File: config.mk
export PLATFORM = asap7
export DESIGN_NAME = astream_tx_shell_flat
export DESIGN_NICKNAME = d
export VERILOG_FILES = /design/src/rtl/astream_pkg.sv /design/src/rtl/astream_tx_shell_if.sv /design/src/rtl/astream_skid_buffer.sv /design/src/rtl/astream_tx_shell.sv /design/src/flat_wrapper.sv
export SDC_FILE = /design/constraint.sdc
export NUM_CORES = 1
export LEC_CHECK = 0
export BUFFER_PORTS_ARGS = -buffer_cell BUFx2_ASAP7_75t_R
export CORE_UTILIZATION = 24
export CORNER = BC
export DETAILED_ROUTE_END_ITERATION = 8
export GPL_ROUTABILITY_DRIVEN = 1
export RECOVER_POWER = 50
export SYNTH_ARGS = -nofsm -noshare
export SYNTH_HDL_FRONTEND = slang
export SYNTH_SLANG_ARGS = --single-unit
File: constraint.sdc
# times in ps, capacitances in fF
create_clock -name clk -period 580 [get_ports clk]
set_clock_uncertainty 15 [all_clocks]
set_input_delay 116 -clock clk [delete_from_list [all_inputs] [get_ports clk]]
set_output_delay 116 -clock clk [all_outputs]
set_load 3 [all_outputs]
File: src/rtl/astream_pkg.sv
// Shared definitions for the astream transmit/receive shells.
package astream_pkg;

  localparam int unsigned PAYLOAD_BITS_DEF = 32;
  localparam int unsigned COUNT_BITS_DEF   = 16;

  // Skid buffer occupancy.
  typedef enum logic [1:0] {
    EMPTY = 2'd0,
    ONE   = 2'd1,
    TWO   = 2'd2
  } skid_state_e;

endpackage

File: src/rtl/astream_tx_shell_if.sv
// Link bundle for astream_tx_shell: upstream operator side, downstream receive-shell side and status.
interface astream_tx_shell_if
  import astream_pkg::*;
#(
  parameter int unsigned PAYLOAD_BITS = PAYLOAD_BITS_DEF,
  parameter int unsigned COUNT_BITS   = COUNT_BITS_DEF
);
  logic [PAYLOAD_BITS-1:0] din;
  logic                    val_in;
  logic                    ready_upward;
  logic [PAYLOAD_BITS-1:0] dout;
  logic                    val_out;
  logic                    ready_downward;
  logic [COUNT_BITS-1:0]   sent_count;

  modport master (
    output din, val_in, ready_downward,
    input  ready_upward, dout, val_out, sent_count
  );

  modport slave (
    input  din, val_in, ready_downward,
    output ready_upward, dout, val_out, sent_count
  );
endinterface

File: src/rtl/astream_skid_buffer.sv
// Two-entry skid buffer: registered output word plus one overflow word, occupancy FSM.
module astream_skid_buffer
  import astream_pkg::*;
#(
  parameter int unsigned PAYLOAD_BITS = PAYLOAD_BITS_DEF
) (
  input  logic                    clk,
  input  logic                    reset_n,
  input  logic [PAYLOAD_BITS-1:0] din,
  input  logic                    val_in,
  output logic                    ready_upward,
  output logic [PAYLOAD_BITS-1:0] out_data,
  output logic                    out_valid,
  input  logic                    ready_downward
);

  skid_state_e             state_q, state_d;
  logic [PAYLOAD_BITS-1:0] out_q, skid_q;
  logic                    accept, send;
  logic                    load_out, out_from_skid, load_skid;

  // Ready and valid come from registered occupancy only.
  assign ready_upward = reset_n & (state_q != TWO);
  assign out_valid    = (state_q != EMPTY);
  assign accept       = val_in & ready_upward;
  assign send         = out_valid & ready_downward;
  assign out_data     = out_q;

  always_ff @(posedge clk or negedge reset_n) begin
    if (!reset_n) state_q <= EMPTY;
    else          state_q <= state_d;
  end

  always_comb begin
    state_d       = state_q;
    load_out      = 1'b0;
    out_from_skid = 1'b0;
    load_skid     = 1'b0;
    unique case (state_q)
      EMPTY: begin
        if (accept) begin
          load_out = 1'b1;
          state_d  = ONE;
        end
      end
      ONE: begin
        if (accept && send) begin
          load_out = 1'b1;
        end else if (accept) begin
          load_skid = 1'b1;
          state_d   = TWO;
        end else if (send) begin
          state_d = EMPTY;
        end
      end
      TWO: begin
        // Skid word always drains before any new input is taken.
        if (send) begin
          load_out      = 1'b1;
          out_from_skid = 1'b1;
          state_d       = ONE;
        end
      end
      default: state_d = EMPTY;
    endcase
  end

  always_ff @(posedge clk or negedge reset_n) begin
    if (!reset_n) begin
      out_q  <= '0;
      skid_q <= '0;
    end else begin
      if (load_out)  out_q  <= out_from_skid ? skid_q : din;
      if (load_skid) skid_q <= din;
    end
  end

endmodule

File: src/rtl/astream_tx_shell.sv
// Transmit shell toward an astream receive shell: skid buffer, ready-qualified val_out, sent-word counter.
// Define ASTREAM_TX_IDLE_ZERO_EN to force dout to zero while no word is held.
module astream_tx_shell
  import astream_pkg::*;
#(
  parameter int unsigned PAYLOAD_BITS = PAYLOAD_BITS_DEF,
  parameter int unsigned COUNT_BITS   = COUNT_BITS_DEF
) (
  input  logic               clk,
  input  logic               reset_n,
  astream_tx_shell_if.slave  bus
);

  logic [PAYLOAD_BITS-1:0] out_data;
  logic                    out_valid;
  logic                    send;
  logic [COUNT_BITS-1:0]   count_q;

  astream_skid_buffer #(
    .PAYLOAD_BITS (PAYLOAD_BITS)
  ) u_skid (
    .clk            (clk),
    .reset_n        (reset_n),
    .din            (bus.din),
    .val_in         (bus.val_in),
    .ready_upward   (bus.ready_upward),
    .out_data       (out_data),
    .out_valid      (out_valid),
    .ready_downward (bus.ready_downward)
  );

  // The receiver writes on every val cycle, so never present a word while it is full.
  assign send        = out_valid & bus.ready_downward;
  assign bus.val_out = send;

`ifdef ASTREAM_TX_IDLE_ZERO_EN
  assign bus.dout = out_valid ? out_data : '0;
`else
  assign bus.dout = out_data;
`endif

  always_ff @(posedge clk or negedge reset_n) begin
    if (!reset_n)  count_q <= '0;
    else if (send) count_q <= count_q + COUNT_BITS'(1);
  end

  assign bus.sent_count = count_q;

endmodule

File: src/flat_wrapper.sv
// flat-port wrapper written by rule: the top's interface ports become plain ports
module astream_tx_shell_flat import astream_pkg::*;
#(
  parameter int unsigned PAYLOAD_BITS = PAYLOAD_BITS_DEF,
  parameter int unsigned COUNT_BITS   = COUNT_BITS_DEF
)
  (clk, reset_n, bus_din, bus_val_in, bus_ready_downward, bus_ready_upward, bus_dout, bus_val_out, bus_sent_count);
  astream_tx_shell_if #(.PAYLOAD_BITS(PAYLOAD_BITS), .COUNT_BITS(COUNT_BITS)) bus_i ();
  input  logic clk;
  input  logic reset_n;
  input wire logic [$bits(bus_i.din)-1:0] bus_din;
  input wire logic [$bits(bus_i.val_in)-1:0] bus_val_in;
  input wire logic [$bits(bus_i.ready_downward)-1:0] bus_ready_downward;
  output wire logic [$bits(bus_i.ready_upward)-1:0] bus_ready_upward;
  output wire logic [$bits(bus_i.dout)-1:0] bus_dout;
  output wire logic [$bits(bus_i.val_out)-1:0] bus_val_out;
  output wire logic [$bits(bus_i.sent_count)-1:0] bus_sent_count;
  assign bus_i.din = bus_din;
  assign bus_i.val_in = bus_val_in;
  assign bus_i.ready_downward = bus_ready_downward;
  assign bus_ready_upward = bus_i.ready_upward;
  assign bus_dout = bus_i.dout;
  assign bus_val_out = bus_i.val_out;
  assign bus_sent_count = bus_i.sent_count;
  astream_tx_shell #(.PAYLOAD_BITS(PAYLOAD_BITS), .COUNT_BITS(COUNT_BITS)) u_core (.clk(clk), .reset_n(reset_n), .bus(bus_i));
endmodule
[Word-level counts from Yosys, hierarchy flattened]
Cells that the tools add are included.
Storage, ports and cells
  logic and storage cells: 33
  bits in registers: 82
Operators by class
  multiplexer cells: 14
  add/subtract/negate cells: 1
  bitwise logic cells: 3
  equal/unequal tests: 7
  reduce and logical (&&, ||, !) cells: 4
Operator list (number)
  32-bit 2-to-1 mux: 1
  16-bit by 1-bit adder with 16-bit output, second input constant: 1
  2-bit 2-to-1 mux: 5
  2-bit != test, second input constant: 4
  1-bit 2-to-1 mux: 6
  2-bit one-hot mux with 3 select lines: 1
  4-bit AND reduction: 1
  1-bit bitwise AND: 3
  3-bit != test, second input constant: 1
  1-bit one-hot mux with 3 select lines: 1
  2-bit by 1-bit equality test with 1-bit output, second input constant: 1
  2-bit equality test, second input constant: 1
  2-bit logical NOT: 1
  2-bit nonzero test: 1
  1-bit logical AND: 1

[Logic depth before layout (Yosys ltp)]
Gate-level depths: netlist of the first run.
  depth after elaboration: 6
  gate-level depth with buffers: 6
  gate-level depth less buffers: 4

[By module]
A second synthesis of the first run with hierarchy kept.
Second synthesis, totals
  cell total of the unflattened synthesis: 406
  area total of the unflattened synthesis: 63.394 um^2
Modules (own cells, without submodules)
  astream_skid_buffer: sequential area each 25.019 um^2, instances 1, cells each 335, area each 51.861 um^2
  astream_tx_shell: sequential area each 6.065 um^2, instances 1, cells each 71, area each 11.533 um^2

[Worst setup path after synthesis of the first run]
OpenSTA, ideal clock, no wires.
  path kind: input to output
  start: input bus_ready_downward
  end: output bus_val_out
  arrival: 180.5 ps
  stages: 4
  path buffers: 1
  slack: 268.5 ps
  cell sequence: BUFx3 > INVx2 > AO21x1 > INVx1
Between the ends
  word-level cells in the longest chain between the ends: 1
RTL lines
  from (decl): line flat_wrapper.sv:13  | input wire logic [$bits(bus_i.ready_downward)-1:0] bus_ready_downward;
  1-bit bitwise AND: line astream_tx_shell.sv:33  | assign send = out_valid & bus.ready_downward;
  to (decl): line flat_wrapper.sv:16  | output wire logic [$bits(bus_i.val_out)-1:0] bus_val_out;
Every way passes these cells.

[Worst setup path after layout of the first run]
  start: register u_core.u_skid.state_q[0]
  end: register u_core.u_skid.skid_q[16]
Between the ends
  word-level cells in the longest chain between the ends: 6
RTL lines
  from (decl): line astream_skid_buffer.sv:17  | skid_state_e state_q, state_d;
  from (signal assigned): line astream_skid_buffer.sv:31  | else state_q <= state_d;
  2-bit != test: line astream_skid_buffer.sv:23  | assign ready_upward = reset_n & (state_q != TWO);
  1-bit bitwise AND: line astream_skid_buffer.sv:23
  1-bit bitwise AND: line astream_skid_buffer.sv:25  | assign accept = val_in & ready_upward;
  1-bit 2-to-1 mux / 1-bit logical AND (equally long branches): line astream_skid_buffer.sv:49, astream_skid_buffer.sv:47
  1-bit 2-to-1 mux: line astream_skid_buffer.sv:47  | if (accept && send) begin
  1-bit 2-to-1 mux (*): line astream_skid_buffer.sv:39  | unique case (state_q)
  to (signal assigned): line astream_skid_buffer.sv:74  | if (load_skid) skid_q <= din;
  to (decl): line astream_skid_buffer.sv:18  | logic [PAYLOAD_BITS-1:0] out_q, skid_q;
Every way passes the cells marked *; elsewhere a longest branch is shown, timed or not.
A chain may end at the register's enable or synchronous reset.

==> metrics.cfg, run 1 <==
[setup_path]
cp_data_required_time_ps=599
path_buf_inv=0
cp-start-kind=register
cpLargestDelayFamily=simple AND/OR/NAND/NOR gates
timing_worst_setup_path_type=register to register
cpMaxStageDelayCell=DFFASRHQNx1
crit_chain=NOR2x2 -> NAND2x1 -> AO21x1
path_max_fanout=38
cp_data_arrival_time_ps=427
setup.worst_path.end_class=register
max_stage_delay_ps=130

[timing]
relSlewSlack=0.328
post-route-min-period_ps=408
setup_viol=0
fin_crit_sh=0.703
finalHoldViolCount=0
tightestPinTransition_ps=215
rsz0062_at_grt=false
slew_violations=0
fin_setup_tns_ps=0
max_freq_mhz=2450

[yosys]
synth-seq-cells=82
yosys.area.top_type=DFFASRHQNx1
yosysTopAreaCellShare=0.504
ys_top_cells_by_count=DFFASRHQNx1, INVx1, AO21x1
async_flop_share=1.00
synth_area_um2=61.6
yosys-top-cells-area=DFFASRHQNx1, AO21x1, INVx1
synth.avg_cell_area_um2=0.137
synth_flop_cell=DFFASRHQNx1
syn_inst=449
ys_warn_count=1
synth_cell_types=25
yosysSeqAreaShare=0.504

[clocking]
clkTransAtPathRegs_ps=21
cts_buffer_depth=2
holdBufCountCts=0
cts_tree=done
insertion_delay_ps=49
cts_resized=0
htree_levels=3
numCtsBuffers=9
ctsRootBufferMaster=BUFx4
cts_setup_buffers=0
numClockSinks=82

[global_route]
grt_start_max_net_pins=58
grt_pass1_vias=4181
grtUsageTotal=0.0537
gr-total-overflow=0
grt_pass1_wl_um=2210

[placement]
gp_congestion=0.506
dp_hpwl_um=930
io_buffer_count=85
dp_cells=701

[power]
power.leakage_nw=33.6
pwr_density_cell_nw_per_um2=9940
irDropWorstVdd_v=0.00260

[floorplanning]
ios=86
initial_utilization=0.242
die-area_um2=325
die_h_um=18.0
row_count=59
dieWidth_um=18.0
core_area_um2=255

[route]
postRouteAntennaNets=0
viasPerCell=6.28
dr.pass1.iters=4
vias=4506
post_drt_wl_per_cell_um=1.98
drt-total-wl_um=1420
route.detailed.drc=0
drtIter0Drc=121

[cells_and_area]
drive_gt1_frac=0.260
fillCellCount=1266
stdcell_count=717
area_growth_pct=20.4
fin_nets=630
diodes=0

[min_path]
hp-class=register to register

[status]
status=complete, no violations

[job]
drv_cap=0

## path summary, 6_finish.rpt
| path | end | startpoint | cells after the start | slack, ps |
|---|---|---|---|---|
| worst max-delay path | u_core.u_skid.skid_q[16]$_DFFE_PN0P_ | u_core.u_skid.state_q[0]$_DFFE_PN0P_ | 3 | 172 |
| worst min-delay path | u_core.bus.sent_count[15]$_DFFE_PN0P_ | u_core.bus.sent_count[15]$_DFFE_PN0P_ | 2 | 27 |
| worst max register to register | u_core.u_skid.skid_q[16]$_DFFE_PN0P_ | u_core.u_skid.state_q[0]$_DFFE_PN0P_ | 3 | 172 |
| worst min register to register | u_core.bus.sent_count[15]$_DFFE_PN0P_ | u_core.bus.sent_count[15]$_DFFE_PN0P_ | 2 | 27 |
| max in group asynchronous | u_core.u_skid.skid_q[12]$_DFFE_PN0P_ | reset_n | 2 | 357 |
| min in group asynchronous | u_core.u_skid.out_data[2]$_DFFE_PN0P_ | reset_n | 1 | 68 |
## placed cells by master, fill, tap and decap left out, types with 4 or more instances in the layout
cell type / n
XNOR2x1: 5
OA21x2: 33
INVx1: 82
AND4x1: 32
BUFx2: 86
OR4x1: 8
BUFx8: 4
AND3x1: 35
DFFASRHQNx1: 82
BUFx4: 9
OR3x1: 38
XNOR2x2: 8
AO21x1: 67
TIEHIx1: 82
AND2x2: 4
## area by class of cell
cell class	count	area [µm²]	area share
sequential	82	31.1	0.419
multi-input combinational	246	24.0	0.323
timing repair buffer	89	6.53	0.0880
inverter	84	3.70	0.0499
tie	82	3.59	0.0483
tap	118	3.44	0.0464
clock buffer	13	1.62	0.0218
clock inverter	3	0.248	0.00334
## sequential cells by signal (all words and copies together) (netlist names)
signal                  cells
u_core.u_skid.out_data     32
u_core.u_skid.skid_q       32
u_core.bus.sent_count      16
u_core.u_skid.state_q       2
## through the flow
stage / instance area (µm²) / hold slack [ps] / utilization / setup slack, ps / power (W)
after global placement: 72.4 / 26.6 / 0.284 / 153 / 0.000597
after detailed placement: 72.4 / 27.0 / 0.284 / 150 / 0.000598
final: 74.2 / 27.1 / 0.291 / 172 / 0.000738
after CTS: 74.2 / 27.1 / 0.292 / 174 / 0.000743
after floorplan: 65.2 / 31.5 / - / 268 / 0.000531
after global routing: 74.2 / 29.1 / 0.291 / 148 / 0.000764
## cell families after synthesis
kind of cell,Yosys count,share of synthesized area
buffers and inverters,120,0.106
other,1,0.000710
AND/OR/NAND/NOR,129,0.197
AO/OA/AOI/OAI,104,0.158
XOR/XNOR,13,0.0350
flip-flops,82,0.504
## worst min-delay path: stages (launching register included)
cell         delay (ps)
DFFASRHQNx1          40
INVx1                10
XNOR2x1               7
## routing by layer
metal | wire [µm] | up-vias | part of all wire | GRT usage
M1 | - | 1701 | - | -
M2 | 616 | 2518 | 0.43 | 0.129
M3 | 633 | 228 | 0.45 | 0.0984
M4 | 110 | 59 | 0.077 | 0.0183
M5 | 62 | 0 | 0.044 | 0.0198
M6 | 0 | 0 | 0 | 0
M7 | 0 | - | 0 | 0
## power by group
| group | switching [W] | internal (W) |
|---|---|---|
| logic | 0.000140 | 0.000127 |
| registers | 0.0000376 | 0.000285 |
| clock network | 0.0000769 | 0.0000710 |
No activity file was read; power rests on OpenSTA's default activity.
==> run 2: changes to the inputs <==
clock period = 410 ps   (was 580 ps; I/O delays follow)
==> run 2 against run 1 <==
Effect of this change: first-iteration DRC count is 13% lower; non-clock buffer count is 5 higher; cell area is 0.53% higher; worst hold slack worse by 5.3 ps; sequential power is 41% higher; final cell count is 0.70% higher; worst setup slack worse by 71 ps; clock power is 28% higher; wire length is 3.4% higher; sequential share of layout area is 0.22 points lower; count of clock-buffer cells in the layout is 4 lower; critical path type is now register to primary output; largest cell class unchanged; highest routed layer unchanged.
==> metrics.cfg, run 2 (synthesis results as in run 1) <==
[placement]
gp_congestion=0.523  ; was 0.506
dp_hpwl_um=997  ; was 930 µm
io_buffer_count=85  ; unchanged

[timing]
slew_violations=0  ; unchanged
finalHoldViolCount=0  ; unchanged
tightestPinTransition_ps=229  ; was 215 ps
post-route-min-period_ps=309
fin_crit_sh=0.754
relSlewSlack=0.283  ; was 0.328
rsz0062_at_grt=false  ; unchanged
max_freq_mhz=3240
fin_setup_tns_ps=0  ; unchanged
setup_viol=0  ; unchanged

[floorplanning]
ios=86  ; unchanged
initial_utilization=0.242  ; unchanged
row_count=59  ; unchanged
core_area_um2=255  ; unchanged
die_h_um=18.0  ; unchanged
dieWidth_um=18.0  ; unchanged
die-area_um2=325  ; unchanged

[cells_and_area]
fin_util=0.293  ; was 0.291
seq_area_um2=31.1  ; unchanged
fillCellCount=1251  ; was 1,266
multiInputGateArea_um2=24.0  ; unchanged
diodes=0  ; unchanged
area_growth_pct=21.1  ; was 20.4%
final_cell_mix=BUFx2, INVx1, DFFASRHQNx1, TIEHIx1, AO21x1  ; unchanged
fin_nets=635  ; was 630
layout.cells.most_common=BUFx2  ; unchanged
drive_gt1_frac=0.267  ; was 0.260

[global_route]
use_m4=0.0241  ; was 0.0183
grtUsageTotal=0.0556  ; was 0.0537
grt_pass1_wl_um=2270  ; was 2210 µm
grt_busiest_layer=M2  ; unchanged
use_m2=0.130  ; was 0.129
grt_pass1_vias=4212  ; was 4,181
gr-total-overflow=0  ; unchanged
grt_use_m3=0.102  ; was 0.0984
grt_start_max_net_pins=69  ; was 58

[clocking]
ctsRootBufferMaster=BUFx4  ; unchanged
numCtsBuffers=9  ; unchanged
insertion_delay_ps=50  ; was 49 ps
holdBufCountCts=0  ; unchanged
cts_tree=done  ; unchanged
cts_buffer_depth=2  ; unchanged
numClockSinks=82  ; unchanged
clkTransAtPathRegs_ps=21  ; about the same
cts_setup_buffers=0  ; unchanged
htree_levels=3  ; unchanged
cts_resized=0  ; unchanged

[route]
m4_length_um=134  ; was 110 µm
drtIter0Drc=105  ; was 121
vias=4563  ; was 4,506
dr.pass1.iters=4  ; unchanged
postRouteAntennaNets=0  ; unchanged
post_drt_wl_per_cell_um=2.04  ; was 1.98 µm
route.detailed.drc=0  ; unchanged
drt-total-wl_um=1470  ; was 1420 µm
wl_m2_um=604  ; was 616 µm
m3_length_um=659  ; was 633 µm
viasPerCell=6.32  ; was 6.28

[setup_path]
cp_data_required_time_ps=313  ; was 599 ps
cp-start-kind=register  ; unchanged
timing_worst_setup_path_type=register to primary output  ; was register to register
cp_data_arrival_time_ps=212  ; was 427 ps
crit_chain=AO21x1 -> INVx1 -> BUFx2  ; was NOR2x2 -> NAND2x1 -> AO21x1
setup.worst_path.end_class=primary output  ; was register
path_max_fanout=23  ; was 38
cpMaxStageDelayCell=DFFASRHQNx1  ; unchanged
max_stage_delay_ps=92  ; was 130 ps
rrSetupSlack_ps=120  ; was 172 ps
r2r_cells=4  ; was 3

[power]
intPower_w=0.000650  ; was 0.000483 W
power.leakage_nw=33.8  ; was 33.6 nW
p_switching_w=0.000377  ; was 0.000255 W
irDropWorstVdd_v=0.00281  ; was 0.00260 V
swShare=0.367  ; was 0.345
p_comb_frac=0.375  ; was 0.363
pwr-share-seq=0.441  ; was 0.437
pwr_density_cell_nw_per_um2=13800  ; was 9940 nW/µm²
clkPwrFrac=0.185  ; was 0.200

[min_path]
hp-class=input port to async pin  ; was register to register

[job]
drv_cap=0  ; unchanged

[status]
status=complete, no violations  ; unchanged

## run 2: cell types whose count changed in the layout (fill, tap and decap cells not counted), sizes merged
| cell | previous run | this run |
|---|---|---|
| BUF | 102 | 103 |
| CKINVDC | 0 | 1 |
| INV | 87 | 90 |
## run 2: power by group through the flow
stage          clock, W  combinational [W]  sequential, W
2_1_floorplan         0           0.000304       0.000447
3_3_place_gp          0           0.000388       0.000460
3_5_place_dp          0           0.000389       0.000461
4_1_cts        0.000193           0.000390       0.000453
5_1_grt        0.000202           0.000407       0.000458
6_report       0.000190           0.000385       0.000453
## run 2: metrics by stage
| stage | setup WS [ps] | total power, W | hold WS, ps | std cells | cell area [µm²] |
|---|---|---|---|---|---|
| after floorplan | 166 | 0.000752 | 31.5 | 530 | 65.2 |
| after global placement | 108 | 0.000848 | 26.6 | 706 | 72.9 |
| after detailed placement | 108 | 0.000850 | 27.0 | 706 | 72.9 |
| after CTS | 98.0 | 0.00104 | 21.4 | 722 | 74.7 |
| after global routing | 87.9 | 0.00107 | 18.8 | 722 | 74.6 |
| final | 101 | 0.00103 | 21.7 | 722 | 74.6 |
## run 2: cell type report
class / instances / share of cell area
flip-flops and latches: 82 / 0.417
multi-input cells: 246 / 0.322
repair buffers: 94 / 0.0934
inverters: 84 / 0.0496
tie cells: 82 / 0.0481
well taps: 118 / 0.0461
clock buffers: 9 / 0.0123
clock inverters: 7 / 0.0121
## run 2: layer usage
metal | vias to the layer above | part of all wire
M1 | 1710 | -
M2 | 2544 | 0.41
M3 | 259 | 0.45
M4 | 50 | 0.091
M5 | 0 | 0.050
M6 | 0 | 0
M7 | - | 0
## run 2: worst paths after layout
kind / start / to
setup / recovery: u_core.u_skid.state_q[0]$_DFFE_PN0P_ / bus_val_out
hold / removal: reset_n / u_core.bus.sent_count[12]$_DFFE_PN0P_
setup reg to reg: u_core.u_skid.state_q[0]$_DFFE_PN0P_ / u_core.u_skid.out_data[4]$_DFFE_PN0P_
hold reg to reg: u_core.bus.sent_count[15]$_DFFE_PN0P_ / u_core.bus.sent_count[15]$_DFFE_PN0P_
max in group asynchronous: reset_n / u_core.u_skid.skid_q[25]$_DFFE_PN0P_
min in group clk: u_core.bus.sent_count[15]$_DFFE_PN0P_ / u_core.bus.sent_count[15]$_DFFE_PN0P_
## run 2: worst max-delay path, delay by kind of cell (launching register included)
kind                   cells  cell delay [ps]
DFF                        1               92
AOI/OAI and AO/OA          1               40
buffers and inverters      2               27
==> run 3: changes to the inputs <==
clock period = 254 ps   (was 410 ps; I/O delays follow)
==> run 3 against run 2 <==
Effect of this change: cell area up 1.2%; die area unchanged; first-iteration DRC count down 37%; worst hold slack worse by 15 ps; global-route usage down 0.060 points; largest cell class unchanged; highest routed layer unchanged.
==> metrics.cfg, run 3 (synthesis results as in run 1) <==
[status]
status=complete, no violations  ; unchanged

[clocking]
clkTransAtPathRegs_ps=20  ; was 21 ps
htree_levels=3  ; unchanged
insertion_delay_ps=48  ; was 50 ps
ctsRootBufferMaster=BUFx4  ; unchanged
numCtsBuffers=9  ; unchanged
cts_tree=done  ; unchanged
holdBufCountCts=0  ; unchanged
cts_setup_buffers=0  ; unchanged
cts_resized=0  ; unchanged
numClockSinks=82  ; unchanged
cts_buffer_depth=2  ; unchanged

[route]
viasPerCell=6.15  ; was 6.32
vias=4510  ; was 4,563
route.detailed.drc=0  ; unchanged
drtIter0Drc=66  ; was 105
drt-total-wl_um=1440  ; was 1470 µm
dr.pass1.iters=3  ; was 4
postRouteAntennaNets=0  ; unchanged
post_drt_wl_per_cell_um=1.97  ; was 2.04 µm

[floorplanning]
dieWidth_um=18.0  ; unchanged
initial_utilization=0.242  ; unchanged
ios=86  ; unchanged
core_area_um2=255  ; unchanged
die-area_um2=325  ; unchanged
die_h_um=18.0  ; unchanged
row_count=59  ; unchanged

[cells_and_area]
final_cell_mix=BUFx2, INVx1, DFFASRHQNx1, TIEHIx1, AO21x1  ; unchanged
area_growth_pct=22.5  ; was 21.1%
final_area_um2=75.5  ; was 74.6 µm²
fillCellCount=1244  ; was 1,251
fin_nets=646  ; was 635
fin_util=0.297  ; was 0.293
stdcell_count=733  ; was 722
drive_gt1_frac=0.278  ; was 0.267
diodes=0  ; unchanged
layout.cells.most_common=BUFx2  ; unchanged

[timing]
post-route-min-period_ps=239
finalHoldViolCount=0  ; unchanged
relSlewSlack=0.632  ; was 0.283
rsz0062_at_grt=false  ; unchanged
tightestPinTransition_ps=118  ; was 229 ps
max_freq_mhz=4190
fin_setup_tns_ps=0  ; unchanged
slew_violations=0  ; unchanged
setup_viol=0  ; unchanged
fin_crit_sh=0.939

[setup_path]
r2r_start=u_core.bus.sent_count[0]$_DFFE_PN0P_  ; was u_core.u_skid.state_q[0]$_DFFE_PN0P_
path_max_fanout=8  ; was 23
crit_start=u_core.u_skid.state_q[1]$_DFFE_PN0P_  ; was u_core.u_skid.state_q[0]$_DFFE_PN0P_
cp_data_arrival_time_ps=173  ; was 212 ps
timing_worst_setup_path_type=register to primary output  ; unchanged
cp-start-kind=register  ; unchanged
cp_data_required_time_ps=188  ; was 313 ps
setup.worst_path.end_class=primary output  ; unchanged

[power]
irDropWorstVdd_v=0.00430  ; was 0.00281 V
power.total_w=0.00169  ; was 0.00103 W
pwr_density_cell_nw_per_um2=22300  ; was 13,800 nW/µm²
power.leakage_nw=35.0  ; was 33.8 nW

[placement]
io_buffer_count=85  ; unchanged
dp_cells=717  ; was 706
placed_area_um2=73.8  ; was 72.9 µm²
dp_hpwl_um=1040  ; was 997 µm
gp_congestion=0.516  ; was 0.523

[global_route]
grt_pass1_wl_um=2250  ; was 2270 µm
grt_pass1_vias=4238  ; was 4,212
gr-total-overflow=0  ; unchanged
grtUsageTotal=0.0550  ; was 0.0556
grt_start_max_net_pins=36  ; was 69

[min_path]
hp-class=input port to register  ; was input port to async pin
hold_start=bus_din[24]

[job]
drv_cap=0  ; unchanged

==> run 3: final cells by class <==
type	count	area, µm²	share of cell area
inverters	84	3.70	0.0490
repair buffers	105	7.90	0.105
clock inverters	3	0.248	0.00328
flip-flops and latches	82	31.1	0.412
clock buffers	13	1.57	0.0208
multi-input cells	246	24.0	0.318
well taps	118	3.44	0.0456
tie cells	82	3.59	0.0475
==> run 3: stage by stage <==
stage	hold WS [ps]	worst slack (ps)
final	7.08	15.4
after detailed placement	26.9	24.9
after CTS	5.41	13.9
after floorplan	18.9	57.2
after global placement	26.6	24.9
after global routing	4.33	8.38
==> run 3: path summary, 6_finish.rpt <==
check                                                   endpoint  slack, ps  depth (start not counted)
min                         u_core.u_skid.skid_q[24]$_DFFE_PN0P_          7                          3
min in group asynchronous   u_core.bus.sent_count[4]$_DFFE_PN0P_         12                          2
min reg2reg                u_core.bus.sent_count[15]$_DFFE_PN0P_         27                          2
max in group asynchronous  u_core.u_skid.out_data[8]$_DFFE_PN0P_        169                          2
max                                                  bus_val_out         15                          3
max reg2reg                 u_core.bus.sent_count[6]$_DFFE_PN0P_         29                          4
==> run 3: metal layers <==
| metal | track usage | wire [µm] | vias up |
|---|---|---|---|
| M1 | - | - | 1732 |
| M7 | 0 | 0 | - |
| M4 | 0.0193 | 126 | 52 |
| M2 | 0.132 | 616 | 2518 |
| M5 | 0.0198 | 56 | 0 |
| M6 | 0 | 0 | 0 |
| M3 | 0.101 | 645 | 208 |
==> run 3: power breakdown <==
group / internal (W) / switching [W]
Clock: 0.000159 / 0.000173
Combinational: 0.000296 / 0.000334
Sequential: 0.000650 / 0.0000762
Total: 0.00110 / 0.000583
==> run 3: worst max-delay path, cell delays in order (launching register included) <==
cell	delay [ps]
DFFASRHQNx1	62
AO21x1	34
INVx1	10
BUFx2	17
